[config.mk]
export PLATFORM = ihp-sg13g2
export DESIGN_NAME = control_unit
export DESIGN_NICKNAME = d
export VERILOG_FILES = /design/src/rtl/control_unit_pkg.sv /design/src/rtl/control_unit_instr_decode.sv /design/src/rtl/control_unit.sv
export SDC_FILE = /design/constraint.sdc
export NUM_CORES = 1
export LEC_CHECK = 0
export BUFFER_PORTS_ARGS = -buffer_cell sg13g2_buf_2
export CORE_AREA = 17 17 80 83
export DETAILED_ROUTE_END_ITERATION = 6
export DIE_AREA = 0 0 97 100
export PLACE_DENSITY = 0.8
export SLEW_MARGIN = 15
export SYNTH_ARGS = -nofsm -noshare
export SYNTH_HDL_FRONTEND = slang
export SYNTH_SLANG_ARGS = --single-unit
export TNS_END_PERCENT = 5
[constraint.sdc]
create_clock -name clk -period 1.5 [get_ports clk]
set_input_delay 0.075 -clock clk [delete_from_list [all_inputs] [get_ports clk]]
set_output_delay 0.075 -clock clk [all_outputs]
set_load 0.005 [all_outputs]
[src/rtl/control_unit_pkg.sv]
// Shared Mini-SRC definitions: IR field positions, opcodes, ALU codes, sequencer states and instruction classes.
package control_unit_pkg;

  localparam int IR_W   = 32;
  localparam int OP_LSB = 27;
  localparam int RA_LSB = 23;
  localparam int RB_LSB = 19;
  localparam int RC_LSB = 15;

  localparam logic [4:0] OP_LD   = 5'b00000;
  localparam logic [4:0] OP_ST   = 5'b00010;
  localparam logic [4:0] OP_ADD  = 5'b00011;
  localparam logic [4:0] OP_SUB  = 5'b00100;
  localparam logic [4:0] OP_SHR  = 5'b00101;
  localparam logic [4:0] OP_SHL  = 5'b00110;
  localparam logic [4:0] OP_ROR  = 5'b00111;
  localparam logic [4:0] OP_ROL  = 5'b01000;
  localparam logic [4:0] OP_AND  = 5'b01001;
  localparam logic [4:0] OP_OR   = 5'b01010;
  localparam logic [4:0] OP_MUL  = 5'b01110;
  localparam logic [4:0] OP_DIV  = 5'b01111;
  localparam logic [4:0] OP_NEG  = 5'b10000;
  localparam logic [4:0] OP_NOT  = 5'b10001;
  localparam logic [4:0] OP_MFHI = 5'b10111;
  localparam logic [4:0] OP_MFLO = 5'b11000;
  localparam logic [4:0] OP_NOP  = 5'b11001;
  localparam logic [4:0] OP_HALT = 5'b11010;

  localparam logic [3:0] ALU_ADD = 4'h0;
  localparam logic [3:0] ALU_SUB = 4'h1;
  localparam logic [3:0] ALU_SHR = 4'h2;
  localparam logic [3:0] ALU_SHL = 4'h3;
  localparam logic [3:0] ALU_ROR = 4'h4;
  localparam logic [3:0] ALU_ROL = 4'h5;
  localparam logic [3:0] ALU_AND = 4'h6;
  localparam logic [3:0] ALU_OR  = 4'h7;
  localparam logic [3:0] ALU_MUL = 4'h8;
  localparam logic [3:0] ALU_DIV = 4'h9;
  localparam logic [3:0] ALU_NEG = 4'hA;
  localparam logic [3:0] ALU_NOT = 4'hB;

  typedef enum logic [3:0] {
    S_CLR, S_F0, S_F1, S_F2, S_T3, S_T4, S_T5, S_T6, S_T7, S_HALT
  } state_t;

  typedef enum logic [3:0] {
    C_ALU3, C_UNARY, C_MULDIV, C_MFHI, C_MFLO, C_LD, C_ST, C_NOP, C_HALT, C_ILLEGAL
  } iclass_t;

endpackage

[src/rtl/control_unit_instr_decode.sv]
// Combinational instruction decode: opcode -> instruction class and ALU operation, plus Ra/Rb/Rc extraction.
module control_unit_instr_decode
  import control_unit_pkg::*;
#(
  parameter int OP_W      = 5,
  parameter int REG_SEL_W = 4,
  parameter int ALU_OP_W  = 4
) (
  input  logic [IR_W-1:0]      ir,
  output iclass_t              iclass,
  output logic [REG_SEL_W-1:0] ra,
  output logic [REG_SEL_W-1:0] rb,
  output logic [REG_SEL_W-1:0] rc,
  output logic [ALU_OP_W-1:0]  alu_op
);

  logic [OP_W-1:0] opcode;
  logic            unused_ir;

  assign opcode    = ir[OP_LSB +: OP_W];
  assign ra        = ir[RA_LSB +: REG_SEL_W];
  assign rb        = ir[RB_LSB +: REG_SEL_W];
  assign rc        = ir[RC_LSB +: REG_SEL_W];
  // Constant/immediate field is consumed by the datapath, not the sequencer.
  assign unused_ir = ^ir[RC_LSB-1:0];

  always_comb begin
    iclass = C_ILLEGAL;
    alu_op = '0;
    case (opcode)
      OP_LD:   iclass = C_LD;
      OP_ST:   iclass = C_ST;
      OP_ADD:  begin iclass = C_ALU3;   alu_op = ALU_ADD; end
      OP_SUB:  begin iclass = C_ALU3;   alu_op = ALU_SUB; end
      OP_SHR:  begin iclass = C_ALU3;   alu_op = ALU_SHR; end
      OP_SHL:  begin iclass = C_ALU3;   alu_op = ALU_SHL; end
      OP_ROR:  begin iclass = C_ALU3;   alu_op = ALU_ROR; end
      OP_ROL:  begin iclass = C_ALU3;   alu_op = ALU_ROL; end
      OP_AND:  begin iclass = C_ALU3;   alu_op = ALU_AND; end
      OP_OR:   begin iclass = C_ALU3;   alu_op = ALU_OR;  end
      OP_MUL:  begin iclass = C_MULDIV; alu_op = ALU_MUL; end
      OP_DIV:  begin iclass = C_MULDIV; alu_op = ALU_DIV; end
      OP_NEG:  begin iclass = C_UNARY;  alu_op = ALU_NEG; end
      OP_NOT:  begin iclass = C_UNARY;  alu_op = ALU_NOT; end
      OP_MFHI: iclass = C_MFHI;
      OP_MFLO: iclass = C_MFLO;
      OP_NOP:  iclass = C_NOP;
      OP_HALT: iclass = C_HALT;
      default: iclass = C_ILLEGAL;
    endcase
  end

endmodule

[src/rtl/control_unit.sv]
// Hardwired Mini-SRC control sequencer (fetch, decode, execute T3..T7, memory handshake).
// Optional feature: define CU_SINGLE_STEP_EN to gate each instruction fetch on an in_step pulse.
module control_unit
  import control_unit_pkg::*;
#(
  parameter int OP_W      = 5,
  parameter int REG_SEL_W = 4,
  parameter int ALU_OP_W  = 4
) (
  input  logic                 clk,
  input  logic                 in_clr,
  input  logic [IR_W-1:0]      in_ir,
  input  logic                 in_mem_ready,
  input  logic                 in_step,
  output logic [REG_SEL_W-1:0] out_regfile_location,
  output logic [ALU_OP_W-1:0]  out_alu_opcode,
  output logic                 out_reg_clear,
  output logic                 out_mdr_select,
  output logic                 out_inc_pc,
  output logic                 out_regfile_read,
  output logic                 out_hi_read,
  output logic                 out_lo_read,
  output logic                 out_z_hi_read,
  output logic                 out_z_lo_read,
  output logic                 out_pc_read,
  output logic                 out_mdr_read,
  output logic                 out_c_read,
  output logic                 out_regfile_write,
  output logic                 out_hi_write,
  output logic                 out_lo_write,
  output logic                 out_z_write,
  output logic                 out_pc_write,
  output logic                 out_mdr_write,
  output logic                 out_ir_write,
  output logic                 out_y_write,
  output logic                 out_mar_write,
  output logic                 out_mem_read,
  output logic                 out_mem_write,
  output logic                 out_instr_done,
  output logic                 out_halted,
  output logic                 out_illegal
);

  state_t               state;
  logic                 halted;
  logic                 illegal;
  iclass_t              iclass;
  logic [REG_SEL_W-1:0] ra, rb, rc;
  logic [ALU_OP_W-1:0]  alu_op;
  logic                 fetch_go;
  logic                 mem_stall;

  control_unit_instr_decode #(
    .OP_W      (OP_W),
    .REG_SEL_W (REG_SEL_W),
    .ALU_OP_W  (ALU_OP_W)
  ) u_decode (
    .ir     (in_ir),
    .iclass (iclass),
    .ra     (ra),
    .rb     (rb),
    .rc     (rc),
    .alu_op (alu_op)
  );

`ifdef CU_SINGLE_STEP_EN
  assign fetch_go = in_step;
`else
  logic unused_step;
  assign fetch_go    = 1'b1;
  assign unused_step = in_step;
`endif

  // Only the ld data read (T6) and st write (T7) wait on memory inside execute.
  assign mem_stall = !in_mem_ready &&
                     ((state == S_T6 && iclass == C_LD) || (state == S_T7 && iclass == C_ST));

  function automatic state_t next_step(input state_t s);
    case (s)
      S_T3:    return S_T4;
      S_T4:    return S_T5;
      S_T5:    return S_T6;
      S_T6:    return S_T7;
      default: return S_F0;
    endcase
  endfunction

  always_ff @(posedge clk) begin
    if (in_clr) begin
      state   <= S_CLR;
      halted  <= 1'b0;
      illegal <= 1'b0;
    end else begin
      case (state)
        S_CLR: state <= S_F0;
        S_F0:  if (fetch_go) state <= S_F1;
        S_F1:  if (in_mem_ready) state <= S_F2;
        S_F2:  state <= S_T3;
        S_T3, S_T4, S_T5, S_T6, S_T7: begin
          if (out_instr_done) begin
            state <= S_F0;
          end else if (state == S_T3 && (iclass == C_HALT || iclass == C_ILLEGAL)) begin
            state   <= S_HALT;
            halted  <= 1'b1;
            illegal <= (iclass == C_ILLEGAL);
          end else if (!mem_stall) begin
            state <= next_step(state);
          end
        end
        S_HALT:  state <= S_HALT;
        default: state <= S_CLR;
      endcase
    end
  end

  assign out_halted  = halted;
  assign out_illegal = illegal;

  always_comb begin
    out_regfile_location = '0;
    out_alu_opcode       = '0;
    out_reg_clear        = 1'b0;
    out_mdr_select       = 1'b0;
    out_inc_pc           = 1'b0;
    out_regfile_read     = 1'b0;
    out_hi_read          = 1'b0;
    out_lo_read          = 1'b0;
    out_z_hi_read        = 1'b0;
    out_z_lo_read        = 1'b0;
    out_pc_read          = 1'b0;
    out_mdr_read         = 1'b0;
    out_c_read           = 1'b0;
    out_regfile_write    = 1'b0;
    out_hi_write         = 1'b0;
    out_lo_write         = 1'b0;
    out_z_write          = 1'b0;
    out_pc_write         = 1'b0;
    out_mdr_write        = 1'b0;
    out_ir_write         = 1'b0;
    out_y_write          = 1'b0;
    out_mar_write        = 1'b0;
    out_mem_read         = 1'b0;
    out_mem_write        = 1'b0;
    out_instr_done       = 1'b0;
    case (state)
      S_CLR: out_reg_clear = 1'b1;
      S_F0: if (fetch_go) begin
        out_pc_read   = 1'b1;
        out_mar_write = 1'b1;
        out_inc_pc    = 1'b1;
        out_pc_write  = 1'b1;
      end
      S_F1: begin
        out_mem_read   = 1'b1;
        out_mdr_select = 1'b1;
        out_mdr_write  = in_mem_ready;
      end
      S_F2: begin
        out_mdr_read = 1'b1;
        out_ir_write = 1'b1;
      end
      S_T3: case (iclass)
        C_ALU3, C_LD, C_ST: begin
          out_regfile_location = rb;
          out_regfile_read     = 1'b1;
          out_y_write          = 1'b1;
        end
        C_UNARY: begin
          out_regfile_location = rb;
          out_regfile_read     = 1'b1;
          out_alu_opcode       = alu_op;
          out_z_write          = 1'b1;
        end
        C_MULDIV: begin
          out_regfile_location = ra;
          out_regfile_read     = 1'b1;
          out_y_write          = 1'b1;
        end
        C_MFHI, C_MFLO: begin
          out_hi_read          = (iclass == C_MFHI);
          out_lo_read          = (iclass == C_MFLO);
          out_regfile_location = ra;
          out_regfile_write    = 1'b1;
          out_instr_done       = 1'b1;
        end
        C_NOP:   out_instr_done = 1'b1;
        default: ;
      endcase
      S_T4: case (iclass)
        C_ALU3, C_MULDIV: begin
          out_regfile_location = (iclass == C_ALU3) ? rc : rb;
          out_regfile_read     = 1'b1;
          out_alu_opcode       = alu_op;
          out_z_write          = 1'b1;
        end
        C_UNARY: begin
          out_z_lo_read        = 1'b1;
          out_regfile_location = ra;
          out_regfile_write    = 1'b1;
          out_instr_done       = 1'b1;
        end
        C_LD, C_ST: begin
          out_c_read     = 1'b1;
          out_alu_opcode = ALU_ADD;
          out_z_write    = 1'b1;
        end
        default: ;
      endcase
      S_T5: case (iclass)
        C_ALU3: begin
          out_z_lo_read        = 1'b1;
          out_regfile_location = ra;
          out_regfile_write    = 1'b1;
          out_instr_done       = 1'b1;
        end
        C_MULDIV: begin
          out_z_lo_read = 1'b1;
          out_lo_write  = 1'b1;
        end
        C_LD, C_ST: begin
          out_z_lo_read = 1'b1;
          out_mar_write = 1'b1;
        end
        default: ;
      endcase
      S_T6: case (iclass)
        C_MULDIV: begin
          out_z_hi_read  = 1'b1;
          out_hi_write   = 1'b1;
          out_instr_done = 1'b1;
        end
        C_LD: begin
          out_mem_read   = 1'b1;
          out_mdr_select = 1'b1;
          out_mdr_write  = in_mem_ready;
        end
        C_ST: begin
          out_regfile_location = ra;
          out_regfile_read     = 1'b1;
          out_mdr_write        = 1'b1;
        end
        default: ;
      endcase
      S_T7: case (iclass)
        C_LD: begin
          out_mdr_read         = 1'b1;
          out_regfile_location = ra;
          out_regfile_write    = 1'b1;
          out_instr_done       = 1'b1;
        end
        C_ST: begin
          out_mem_write  = 1'b1;
          out_instr_done = in_mem_ready;
        end
        default: ;
      endcase
      default: ;
    endcase
  end

endmodule

After elaboration in Yosys (flattened, before gate mapping):

Index checks and enable logic that the tools add are counted.

* equality and inequality tests: 37
* multiplexer cells: 52
* bitwise gates (word level): 1
* reductions and logical operators: 24

Operator list (number)
* $pmux W4 S11: 1
* $mux W4: 10
* $pmux W4 S9: 1
* $eq A4 B3 Y1 const B: 8
* $eq A5 B5 Y1 const B: 6
* $eq A5 B4 Y1 const B: 5
* $pmux W4 S2: 3
* $pmux W4 S6: 1
* $mux W1: 23
* $eq A5 B3 Y1 const B: 4
* $pmux W4 S5: 1
* $eq A4 B2 Y1 const B: 4
* $eq A4 B4 Y1 const B: 4
* $pmux W1 S2: 8
* $pmux W4 S4: 1
* $eq A5 B2 Y1 const B: 2
* $reduce_or A2 Y1: 5
* $reduce_or A5 Y1: 2
* $eq A4 B1 Y1 const B: 2
* $logic_not A4 Y1: 2
* $reduce_or A4 Y1: 2
* $reduce_or A8 Y1: 1
* $reduce_or A3 Y1: 2
* $logic_not A5 Y1: 1
* other kinds (11): 15

* logic and storage cells: 117
* bits of input ports: 36
* output and inout port bits: 33
* flip-flop bits (word level): 6

Logic depth before layout (Yosys ltp):

Gate-level depths: netlist (run 1).

* depth after elaboration: 11
* gate-level depth with buffers: 8
* mapped depth without buffers: 7

Modules after synthesis:

Synthesis (run 1) repeated with hierarchy kept, for this count alone.

* cell total of the unflattened synthesis: 212
* area, all modules: 2264.1 um^2

Modules (own cells, without submodules)
* control_unit: instances 1, cells an instance 151, area an instance 1683.6 um^2, sequential area each 293.9 um^2
* control_unit_instr_decode: instances 1, cells an instance 61, area an instance 580.5 um^2, sequential area each 0.0 um^2

Worst setup path after synthesis (run 1):

Ideal clock, no wire load.

* kind: reg2reg
* start point: reg state[3]
* end point: reg state[0]
* arrival: 1080 ps
* period minus slack after synthesis: 1201 ps
* buffers on the path: 1
* stages on the path, launching flop included: 9
* path slack: 299 ps
* required time: 1379 ps
* cells stage by stage: dfrbpq_1 > buf_8 > nand2b_2 > nor2_1 > a221oi_1 > and4_1 > inv_2 > a221oi_1 > nor2_1

* elaborated cells between the ends (all ways): 25

RTL lines
* from (decl): line control_unit.sv:44 `state_t state;`
* from (signal assigned): line control_unit.sv:107 `state <= next_step(state);`
* $eq A4 B4 Y1 or $eq A4 B3 Y1 (tied branches): line control_unit.sv:145 `case (state)`
* $pmux W1 S5 *: line control_unit.sv:145
* named net out_instr_done: line control_unit.sv:39 `output logic out_instr_done,`
* $mux W4 or $ne A4 B4 Y1 (tied branches)
* $pmux W4 S6 or $reduce_and A2 Y1 (tied branches)

The timed path passes the listed nets; every way through them passes the cells marked *. The select of a mux whose other input is x is not followed.
A chain may end at the register's enable or synchronous reset.

Final worst setup path (run 1):

* start point: reg state[1]
* end point: out out_regfile_location[1]

* word-level cells in the longest chain between the ends: 2
* elaborated cells between the ends (all ways): 6

RTL lines
* $eq A4 B4 Y1 or $eq A4 B3 Y1 (tied branches): line control_unit.sv:145
* $pmux W4 S5 *: line control_unit.sv:145
* to (decl): line control_unit.sv:15 `output logic [REG_SEL_W-1:0] out_regfile_location,`

Every way passes the cells marked *; elsewhere a longest branch is shown, timed or not.

==> summary.md, run 1 <==
| Metric | Value |
|---|---|
| Root buf cell | `buf_2` |
| Setup violators final | `0` |
| Pin count of the biggest net entering global routing | `9` |
| Routed length per instance | `21.28 µm` |
| Slew HR | `between 80% and 90%` |
| Most used cell, CP | `nand2_1` |
| Via count | `around 1300` |
| Rows | `16` |
| Clock latency on the worst-skew pair | `0.14 ns` |
| CP delay by family, top | `simple AND/OR/NAND/NOR gates` |
| Slowest CP cell | `dfrbpq_1` |
| Core area | `between 3000 and 4000 µm²` |
| Non-Filler Instances | `around 230` |
| Setup Skew | `around 0.0026 ns` |
| Prevailing post-synth register cell | `dfrbpq_1` |
| Peak VDD IR | `1.722 mV` |
| Worst-path fanout max | `7` |
| Crit path cell chain | `buf_1 -> nand2_1 -> nor2_2 -> nand3_1 -> nand4_1 -> buf_4 -> nand2_1 -> nand2_1 -> buf_2` |
| N_diodes | `0` |
| Design area | `2295 µm²` |
| CTS tree | `done` |
| Worst Path Buf+Inv | `3` |
| Dpl cell area | `2228 µm²` |
| Worst Tran Pin Value | `0.2747 ns` |
| Worst-path clk slew | `0.04 ns` |
| MaxCap Viol Count | `0` |
| CP Capture Type | `primary output` |
| Mapped Cells | `162` |
| Gr usage total | `7.043%` |
| Syn. warnings | `1` |
| Die Area | `9700 µm²` |
| Overall routed net length | `4.831 mm` |
| Fmax | `0.7184 GHz` |
| Placed Instances | `221` |
| Min cycle time layout | `1.392 ns` |
| Die height | `around 100 µm` |
| Hold WS | `0.08558 ns` |
| Hold-fix buffers, CTS | `0` |
| Max-fanout violation count | `0` |
| Switch Pwr | `between 150 and 200 µW` |
| Seq cells post-synth | `6` |
| Antenna violations before repair | `0` |
| Outcome | `complete, no violations` |
| Critical path class | `reg2out` |
| Mapped Avg Cell Area | `between 10 and 15 µm²` |
| Sw Ratio | `30.91%` |
| Die W | `97 µm` |
| Post-route ant nets | `0` |
| LEAKAGE | `just under 100 nW` |
| Sequential-to-total area share from yosys stat | `16.72%` |
| H-tree level count | `1` |
| CTS buffer count | `3` |
| Vias in the first global route | `1251` |
| First-pass DRT Iterations | `4` |
| Max-slew violation count | `0` |
| Routability Congestion | `0.4892` |
| Reg-to-Reg Start | `state[0]` |
| Yosys cell types | `31` |
| Critical Path RT | `between 1 and 1.5 ns` |
| Commonest cells after routing, fill and taps aside | `56 x buf_2, 26 x nand2_1, 16 x buf_1` |
| CP peak stage delay | `about 0.25 ns` |
| Hold path start | `in_clr` |
| Initial Util | `46.59%` |
| Maximum buffer depth of the clock tree | `2` |
| Critical path arrival | `~1.3 ns` |
| Tapcell Cnt | `0` |
| Netlist Area Pre-Place | `~1800 µm²` |
| Clk pwr share | `about an eighth` |
| Most common cell after layout, fill and taps aside | `buf_2` |
| Seq pwr share | `45.9%` |
| Internal power | `382.5 µW` |
| First-pass GRT wire length | `7.804 mm` |
| Io pins | `around 70` |
| Hold Crit Class | `in2reg` |
| Initial drt markers | `175` |
| Startpoint types | `flip-flop` |
| Clock sink total | `6` |
| Final Hold Viols | `0` |
| GR Overflow Total | `0` |
| CP Launch Point | `state[1]` |
| Post-DP HPWL | `a little over 4 mm` |
| Number of nets in the layout | `approximately 270` |
| Synth-to-Final Area Change | `30.55%` |
| Vias per cell | `5.828` |
| Port bufs | `52` |
| DRC viols | `0` |
| Period utilisation layout | `92.79%` |
| Gate power share | `approximately 40%` |
| Share of cells above drive strength 1 | `28.19%` |
| Pwr Density | `roughly 240 nW/µm²` |
-- cell usage after synthesis, types with 4 or more instances --
| cell | instances | share of area (%) |
|---|---|---|
| buf_1 | 7 | 2.9 |
| nor2_1 | 15 | 6.2 |
| a21oi_1 | 9 | 4.6 |
| o21ai_1 | 15 | 7.7 |
| inv_1 | 7 | 2.2 |
| nand2b_1 | 6 | 3.1 |
| a22oi_1 | 5 | 3.1 |
| nor2b_1 | 9 | 4.6 |
| dfrbpq_1 | 6 | 17 |
| or2_1 | 4 | 2.1 |
| nor3_1 | 11 | 5.7 |
| nand2_1 | 26 | 11 |
| nand3_1 | 4 | 2.1 |
| and2_1 | 7 | 3.6 |
-- logic make-up after synthesis --
kind of cell,share of synthesized area [%]
AND/OR/NAND/NOR,48.61
XOR/XNOR,0.8257
buffers and inverters,11.04
multiplexers,2.167
other,0.4128
flip-flops,16.72
AO/OA/AOI/OAI,20.22
-- metal layers --
metal / track usage [%] / routed length (µm)
Metal4: 0 / 244
Metal5: 0 / 0
Metal3: 9.001 / 1751
Metal2: 21.04 / 2835
-- path summary, 6_finish.rpt --
kind,endpoint,slack (ns),cells past startpoint
setup reg to reg,state[0],0.20,7
hold / removal,out_illegal,0.09,2
hold reg to reg,out_illegal,0.31,2
setup / recovery,out_regfile_location[1],0.11,9
-- area by class of cell --
type	instances	area [µm²]
timing repair buffer	70	611.5
fill	251	1479
multi-input combinational	134	1274
tie	6	43.55
sequential	6	293.9
inverter	8	45.36
clock buffer	3	27.22
-- worst reg2reg max path: cells and delay by family, from the launching register on --
| family | cells | stage delay (ns) |
|---|---|---|
| flip-flops | 1 | 0.26 |
| buffers and inverters | 1 | 0.05 |
| AO/OA/AOI/OAI | 2 | 0.37 |
| AND/OR/NAND/NOR | 4 | 0.50 |
-- sequential cells by signal (all words and copies together), names as in the netlist --
register and cells:
out_halted 1, state 4, out_illegal 1
-- repair_timing --
action	4_1_cts	5_1_grt
resized for setup	0	2
setup buffers	0	3
endpoints found under the setup margin	0	4
endpoints found under the hold margin	0	0
-- metrics by stage --
step	power (mW)	TNS [ns]	setup slack (ns)	util, %
4_1_cts	0.5533	0	0.07415	59.76
5_1_grt	0.5949	-0.01611	-0.009568	60.82
6_report	0.5538	0	0.1081	60.82
2_1_floorplan	0.4023	0	0.2989	-
3_3_place_gp	0.4720	0	0.1699	59.04
3_5_place_dp	0.4792	0	0.1532	59.04
-- power by group through the flow --
stage | Sequential [mW] | Combinational, mW | Clock (mW)
5_1_grt | 0.256 | 0.254 | 0.0851
2_1_floorplan | 0.249 | 0.154 | 0
4_1_cts | 0.254 | 0.224 | 0.0754
3_3_place_gp | 0.255 | 0.217 | 0
6_report | 0.254 | 0.226 | 0.0731
3_5_place_dp | 0.256 | 0.223 | 0
Note: power is estimated with default switching activity, not from simulation.
==> run 2, diff against run 1 <==
Settings changed: CORE_AREA 17 17 80 83 to 25 25 88 91, DIE_AREA 0 0 97 100 to 0 0 113 116.
==> summary.md, run 2 (synthesis gave the netlist of run 1 again) <==
| Metric | Value |
|---|---|
| Outcome | `complete, no violations` |
| Clock sink total | `6 (unchanged)` |
| CP Capture Type | `primary output` |
| Setup_tns | `0 ns (unchanged)` |
| GR Overflow Total | `0 (unchanged)` |
| Rows | `17 (+1)` |
| Core area | `4010 µm² (+6.2%)` |
| Hold path start | `in_clr` |
| First-pass GRT wire length | `7.646 mm (-2.0%)` |
| Share of cells above drive strength 1 | `28.44% (+0.25 points)` |
| Die height | `116 µm (+16%)` |
| Max-fanout violation count | `0 (unchanged)` |
| Gr usage total | `5.104% (-1.9 points)` |
| Worst-path clk slew | `0.04 ns (about the same)` |
| LEAKAGE | `114.1 nW (+18%)` |
| Vias in the first global route | `1209 (-3.4%)` |
| Pwr Density | `241.7 nW/µm² (+0.17%)` |
| H-tree level count | `1 (unchanged)` |
| Slew HR | `87.04% (-2.0 points)` |
| CP delay by family, top | `simple AND/OR/NAND/NOR gates` |
| GR Layer Usage Metal4 | `0% (unchanged)` |
| Hold Crit Class | `in2reg` |
| Reg-to-Reg Start | `state[0]` |
| Routability Congestion | `0.5577 (+14%)` |
| Worst Tran Pin Value | `0.3249 ns (+0.05023 ns)` |
| R2R Setup Slk | `0.17 ns (-0.03 ns)` |
| Io pins | `69 (unchanged)` |
| Port bufs | `52 (unchanged)` |
| CP peak stage delay | `0.27 ns (+0.02 ns)` |
| Worst-path fanout max | `8 (+1)` |
| CTS tree | `done` |
| Critical path class | `reg2out` |
| Post-route ant nets | `0 (unchanged)` |
| Crit Reg-Reg Endpoint | `state[0]` |
| Startpoint types | `flip-flop` |
| Worst Path Buf+Inv | `2 (-1)` |
| Vias per cell | `5.520 (-5.3%)` |
| Overall routed net length | `4.977 mm (+3.0%)` |
| Crit path cell chain | `nand2b_1 -> nor2_1 -> a221oi_1 -> nand4_1 -> buf_4 -> nand2_1 -> nand2_1 -> buf_2` |
| Antenna violations before repair | `0 (unchanged)` |
| Metal3 Use GR | `7.811% (-1.2 points)` |
| Post-DP HPWL | `4.354 mm (+6.1%)` |
| Min cycle time layout | `1.373 ns (-0.01939 ns)` |
| Most used cell, CP | `nand2_1` |
| Slowest CP cell | `dfrbpq_1` |
| Maximum buffer depth of the clock tree | `2 (unchanged)` |
| MaxCap Viol Count | `0 (unchanged)` |
| Pin count of the biggest net entering global routing | `9 (unchanged)` |
| Via count | `1242 (-6.1%)` |
| Critical Path RT | `1.42 ns (about the same)` |
| Max reg flops | `4 (unchanged)` |
| Setup violators final | `0 (unchanged)` |
| Routed length per instance | `22.12 µm (+3.9%)` |
| Max-slew violation count | `0 (unchanged)` |
| Tapcell Cnt | `0 (unchanged)` |
| Hold Path End | `out_illegal` |
| N_diodes | `0 (unchanged)` |
| Reg2reg path depth | `7 (unchanged)` |
| Die Area | `13110 µm² (+35%)` |
| Number of nets in the layout | `263 (-0.75%)` |
| Initial Util | `43.85% (-2.7 points)` |
| Initial drt markers | `131 (-25%)` |
| Final Hold Viols | `0 (unchanged)` |
| CTS buffer count | `3 (unchanged)` |
| Peak VDD IR | `1.354 mV (-21%)` |
| Clock latency on the worst-skew pair | `0.14 ns (about the same)` |
| RSZ-0062 raised after global routing | `no` |
| Setup Skew | `0.002022 ns (-0.0005816 ns)` |
| Most common cell after layout, fill and taps aside | `buf_2` |
| Synth-to-Final Area Change | `29.82%` |
| Root buf cell | `buf_2` |
| Cell count of the worst hold path | `2 (unchanged)` |
| Critical path arrival | `1.30 ns (-0.02 ns)` |
| Commonest cells after routing, fill and taps aside | `55 x buf_2, 25 x nand2_1, 15 x o21ai_1, 15 x buf_1, 14 x nor2_1` |
| Die W | `113 µm (+16%)` |
| DRC viols | `0 (unchanged)` |
| Period utilisation layout | `91.50% (-1.3 points)` |
| Largest Register | `state` |
| Setup ws final | `0.1275 ns (+0.01939 ns)` |
| Fmax | `0.7286 GHz (+1.4%)` |
| Place WS | `0.1237 ns (-0.02950 ns)` |
| First-pass DRT Iterations | `4 (unchanged)` |
| Metal2 usage | `13.12% (-7.9 points)` |
| GR peak layer | `Metal2` |
==> run 2: metrics by stage <==
stage          instance area, µm²  hold slack [ns]  power [mW]  instances  util [%]
6_report                     2283          0.09758      0.5516        225     56.92
4_1_cts                      2253          0.09264      0.5514        224     56.20
3_3_place_gp                 2226           0.2437      0.4766        221     55.52
2_1_floorplan                1794           0.1277      0.4023        167         -
3_5_place_dp                 2226           0.2462      0.4804        221     55.52
5_1_grt                      2283          0.09700      0.5912        225     56.92
==> run 2: routing by layer <==
layer   part of all wire (%)  vias up  routed length [µm]
Metal5                     0        -                   0
Metal2                    54      533                2669
Metal1                     -      678                   -
Metal4                   2.7        0                 134
Metal3                    44       31                2173
==> run 2: power breakdown <==
| part | internal (mW) | switching (mW) |
|---|---|---|
| sequential | 0.239 | 0.0150 |
| combinational | 0.104 | 0.122 |
| clock | 0.0391 | 0.0323 |
| total | 0.383 | 0.169 |
==> run 2: worst max path at each step <==
stage / from / endpoint / slack, ns / cells past startpoint
floorplan: state[3] / state[0] / 0.30 / 8
global placement: in_ir[27] / state[0] / 0.14 / 8
detailed placement: in_ir[27] / out_regfile_location[2] / 0.12 / 8
CTS: state[1] / out_regfile_location[2] / 0.01 / 8
global route: state[1] / out_regfile_location[2] / 0.006 / 9
finish: state[0] / out_regfile_location[2] / 0.13 / 8
==> run 2: timing repair <==
action / CTS / global route
setup buffers: 0 / 1
endpoints found under the setup margin: 0 / 4
hold buffers: 0 / 0
resized for setup: 0 / 3
==> run 2: layout make-up <==
cell class	count	area [µm²]
clock buffers	3	27.22
tie cells	6	43.55
repair buffers	68	595.1
fillers	266	1727
multi-input cells	134	1277
flip-flops and latches	6	293.9
inverters	8	45.36
==> run 3, diff against run 2 <==
Clock period 1.5 ns to 1.4 ns, I/O delays scaled along.
==> summary.md, run 3 (synthesis gave the netlist of run 1 again) <==
| Metric | Value |
|---|---|
| Vias in the first global route | `1210 (+0.083%)` |
| CP peak stage delay | `0.22 ns (-0.05 ns)` |
| Startpoint types | `flip-flop` |
| Commonest cells after routing, fill and taps aside | `60 x buf_2, 26 x nand2_1, 15 x o21ai_1, 15 x buf_1, 14 x nor2_1` |
| H-tree level count | `1 (unchanged)` |
| Hold path start | `in_clr` |
| Root buf cell | `buf_2` |
| First-pass GRT wire length | `7.610 mm (-0.47%)` |
| GR Overflow Total | `0 (unchanged)` |
| Pin count of the biggest net entering global routing | `9 (unchanged)` |
| Setup violators final | `0 (unchanged)` |
| LEAKAGE | `110.9 nW (-2.8%)` |
| CTS tree | `done` |
| Min cycle time layout | `roughly 1.3 ns` |
| Reg-to-Reg Start | `state[3]` |
| Vias per cell | `5.509 (-0.20%)` |
| Hold Crit Class | `in2reg` |
| Number of nets in the layout | `268 (+1.9%)` |
| Period utilisation layout | `between 90% and 100%` |
| Worst Tran Pin Value | `0.2904 ns (-0.03445 ns)` |
| Pwr Density | `258.4 nW/µm² (+6.9%)` |
| Critical path arrival | `1.22 ns (-0.08 ns)` |
| Port bufs | `52 (unchanged)` |
| CTS buffer count | `3 (unchanged)` |
| Hold WS | `0.09681 ns (-0.0007699 ns)` |
| Worst-path fanout max | `8 (unchanged)` |
| Maximum buffer depth of the clock tree | `2 (unchanged)` |
| Overall routed net length | `5.113 mm (+2.7%)` |
| First-pass DRT Iterations | `4 (unchanged)` |
| Critical path class | `reg2out` |
| Most common cell after layout, fill and taps aside | `buf_2` |
| Die height | `116 µm (unchanged)` |
| Metal4 Routed Length | `83 µm (-38%)` |
| Worst-path clk slew | `0.03 ns (about the same)` |
| Die W | `113 µm (unchanged)` |
| Setup_tns | `0 ns (unchanged)` |
| Tapcell Cnt | `0 (unchanged)` |
| Crit path cell chain | `buf_2 -> nor2_1 -> and4_1 -> a221oi_1 -> buf_2 -> nand4_1 -> buf_4 -> nand2_1 -> nand2_1 -> buf_2` |
| Clock latency on the worst-skew pair | `0.14 ns (about the same)` |
| Via count | `1267 (+2.0%)` |
| Initial drt markers | `101 (-23%)` |
| Gr usage total | `5.143% (+0.039 points)` |
| Post-route ant nets | `0 (unchanged)` |
| DRC viols | `0 (unchanged)` |
| Placed Instances | `224 (+1.4%)` |
| Clock sink total | `6 (unchanged)` |
| Design area | `2335 µm² (+2.3%)` |
| Peak VDD IR | `2.577 mV (+90%)` |
| Synth-to-Final Area Change | `32.82%` |
| Rows | `17 (unchanged)` |
| R2R Setup Slk | `0.14 ns (-0.03 ns)` |
| RSZ-0062 raised after global routing | `no` |
| Routed length per instance | `22.23 µm (+0.50%)` |
| Metal2 Wirelength | `2.818 mm (+5.6%)` |
| Non-Filler Instances | `230 (+2.2%)` |
| Final Hold Viols | `0 (unchanged)` |
| Routability Congestion | `0.5621 (+0.79%)` |
| Metal3 wire len | `2.211 mm (+1.7%)` |
| Initial Util | `43.85% (unchanged)` |
| Core area | `4010 µm² (unchanged)` |
| Antenna violations before repair | `0 (unchanged)` |
| CP Capture Type | `primary output` |
| Critical Path RT | `1.33 ns (-0.09 ns)` |
| Slowest CP cell | `dfrbpq_2` |
| Post-DP HPWL | `4.446 mm (+2.1%)` |
| Max-slew violation count | `0 (unchanged)` |
| Setup Skew | `0.002063 ns (+0.00004116 ns)` |
| Outcome | `complete, no violations` |
| Largest Register | `state` |
| Slew HR | `88.42% (+1.4 points)` |
| Max-fanout violation count | `0 (unchanged)` |
| MaxCap Viol Count | `0 (unchanged)` |
| N_diodes | `0 (unchanged)` |
| Share of cells above drive strength 1 | `31.30% (+2.9 points)` |
| Fmax | `0.7768 GHz` |
| Most used cell, CP | `buf_2` |
| CP Launch Point | `state[1]` |
| Max reg flops | `4 (unchanged)` |
| Final Core Density | `58.24% (+1.3 points)` |
| Die Area | `13110 µm² (unchanged)` |
| Dpl cell area | `2250 µm² (+1.1%)` |
| Io pins | `69 (unchanged)` |
run 3: cell types whose count changed in the layout (fill, tap and decap cells not counted), sizes merged:
| cell | before | now |
|---|---|---|
| buf | 71 | 76 |
run 3: worst max-delay path, delay by kind of cell (launching register included):
family | cells | cell delay (ns)
AND/OR/NAND/NOR | 5 | 0.33
AO/OA/AOI/OAI | 1 | 0.11
buffers and inverters | 4 | 0.41
flip-flops | 1 | 0.22
run 3: worst paths after layout:
path,end,cells after the start
setup / recovery,out_regfile_location[0],10
hold / removal,out_halted,2
setup reg to reg,state[3],7
hold reg to reg,out_halted,2
run 3: area by class of cell:
cell class                 count  area (µm²)
clock buffer                   3       27.22
fill                         268        1675
inverter                       8       45.36
multi-input combinational    134        1279
sequential                     6       299.4
tie                            6       43.55
timing repair buffer          73       640.5
run 3: what timing repair did:
| item | CTS | global route |
|---|---|---|
| hold endpoints to repair | 0 | 0 |
| setup buffers | 1 | 2 |
| pin swaps | 0 | 1 |
| endpoints found under the setup margin | 4 | 7 |
| gates resized for setup | 0 | 10 |
| hold buffers | 0 | 0 |
run 3: metrics by stage:
step	setup WS (ns)	power, mW
2_1_floorplan	0.1989	0.4311
3_3_place_gp	0.1165	0.5124
3_5_place_dp	0.05953	0.5181
4_1_cts	0.04187	0.5939
5_1_grt	0.01036	0.6438
6_report	0.1126	0.6035
run 3: routing by layer:
layer / vias to the layer above / global-route usage (%) / share of wire [%]
Metal5: - / 0 / 0
Metal4: 0 / 0 / 1.6
Metal3: 22 / 7.951 / 43
Metal2: 558 / 13.12 / 55
Metal1: 687 / - / -
run 3: report_power, final:
| group | total, mW | switching (mW) | internal (mW) |
|---|---|---|---|
| Sequential | 0.275 | 0.0161 | 0.259 |
| Clock | 0.0746 | 0.0326 | 0.0419 |
| Combinational | 0.254 | 0.135 | 0.118 |
| Total | 0.604 | 0.184 | 0.419 |
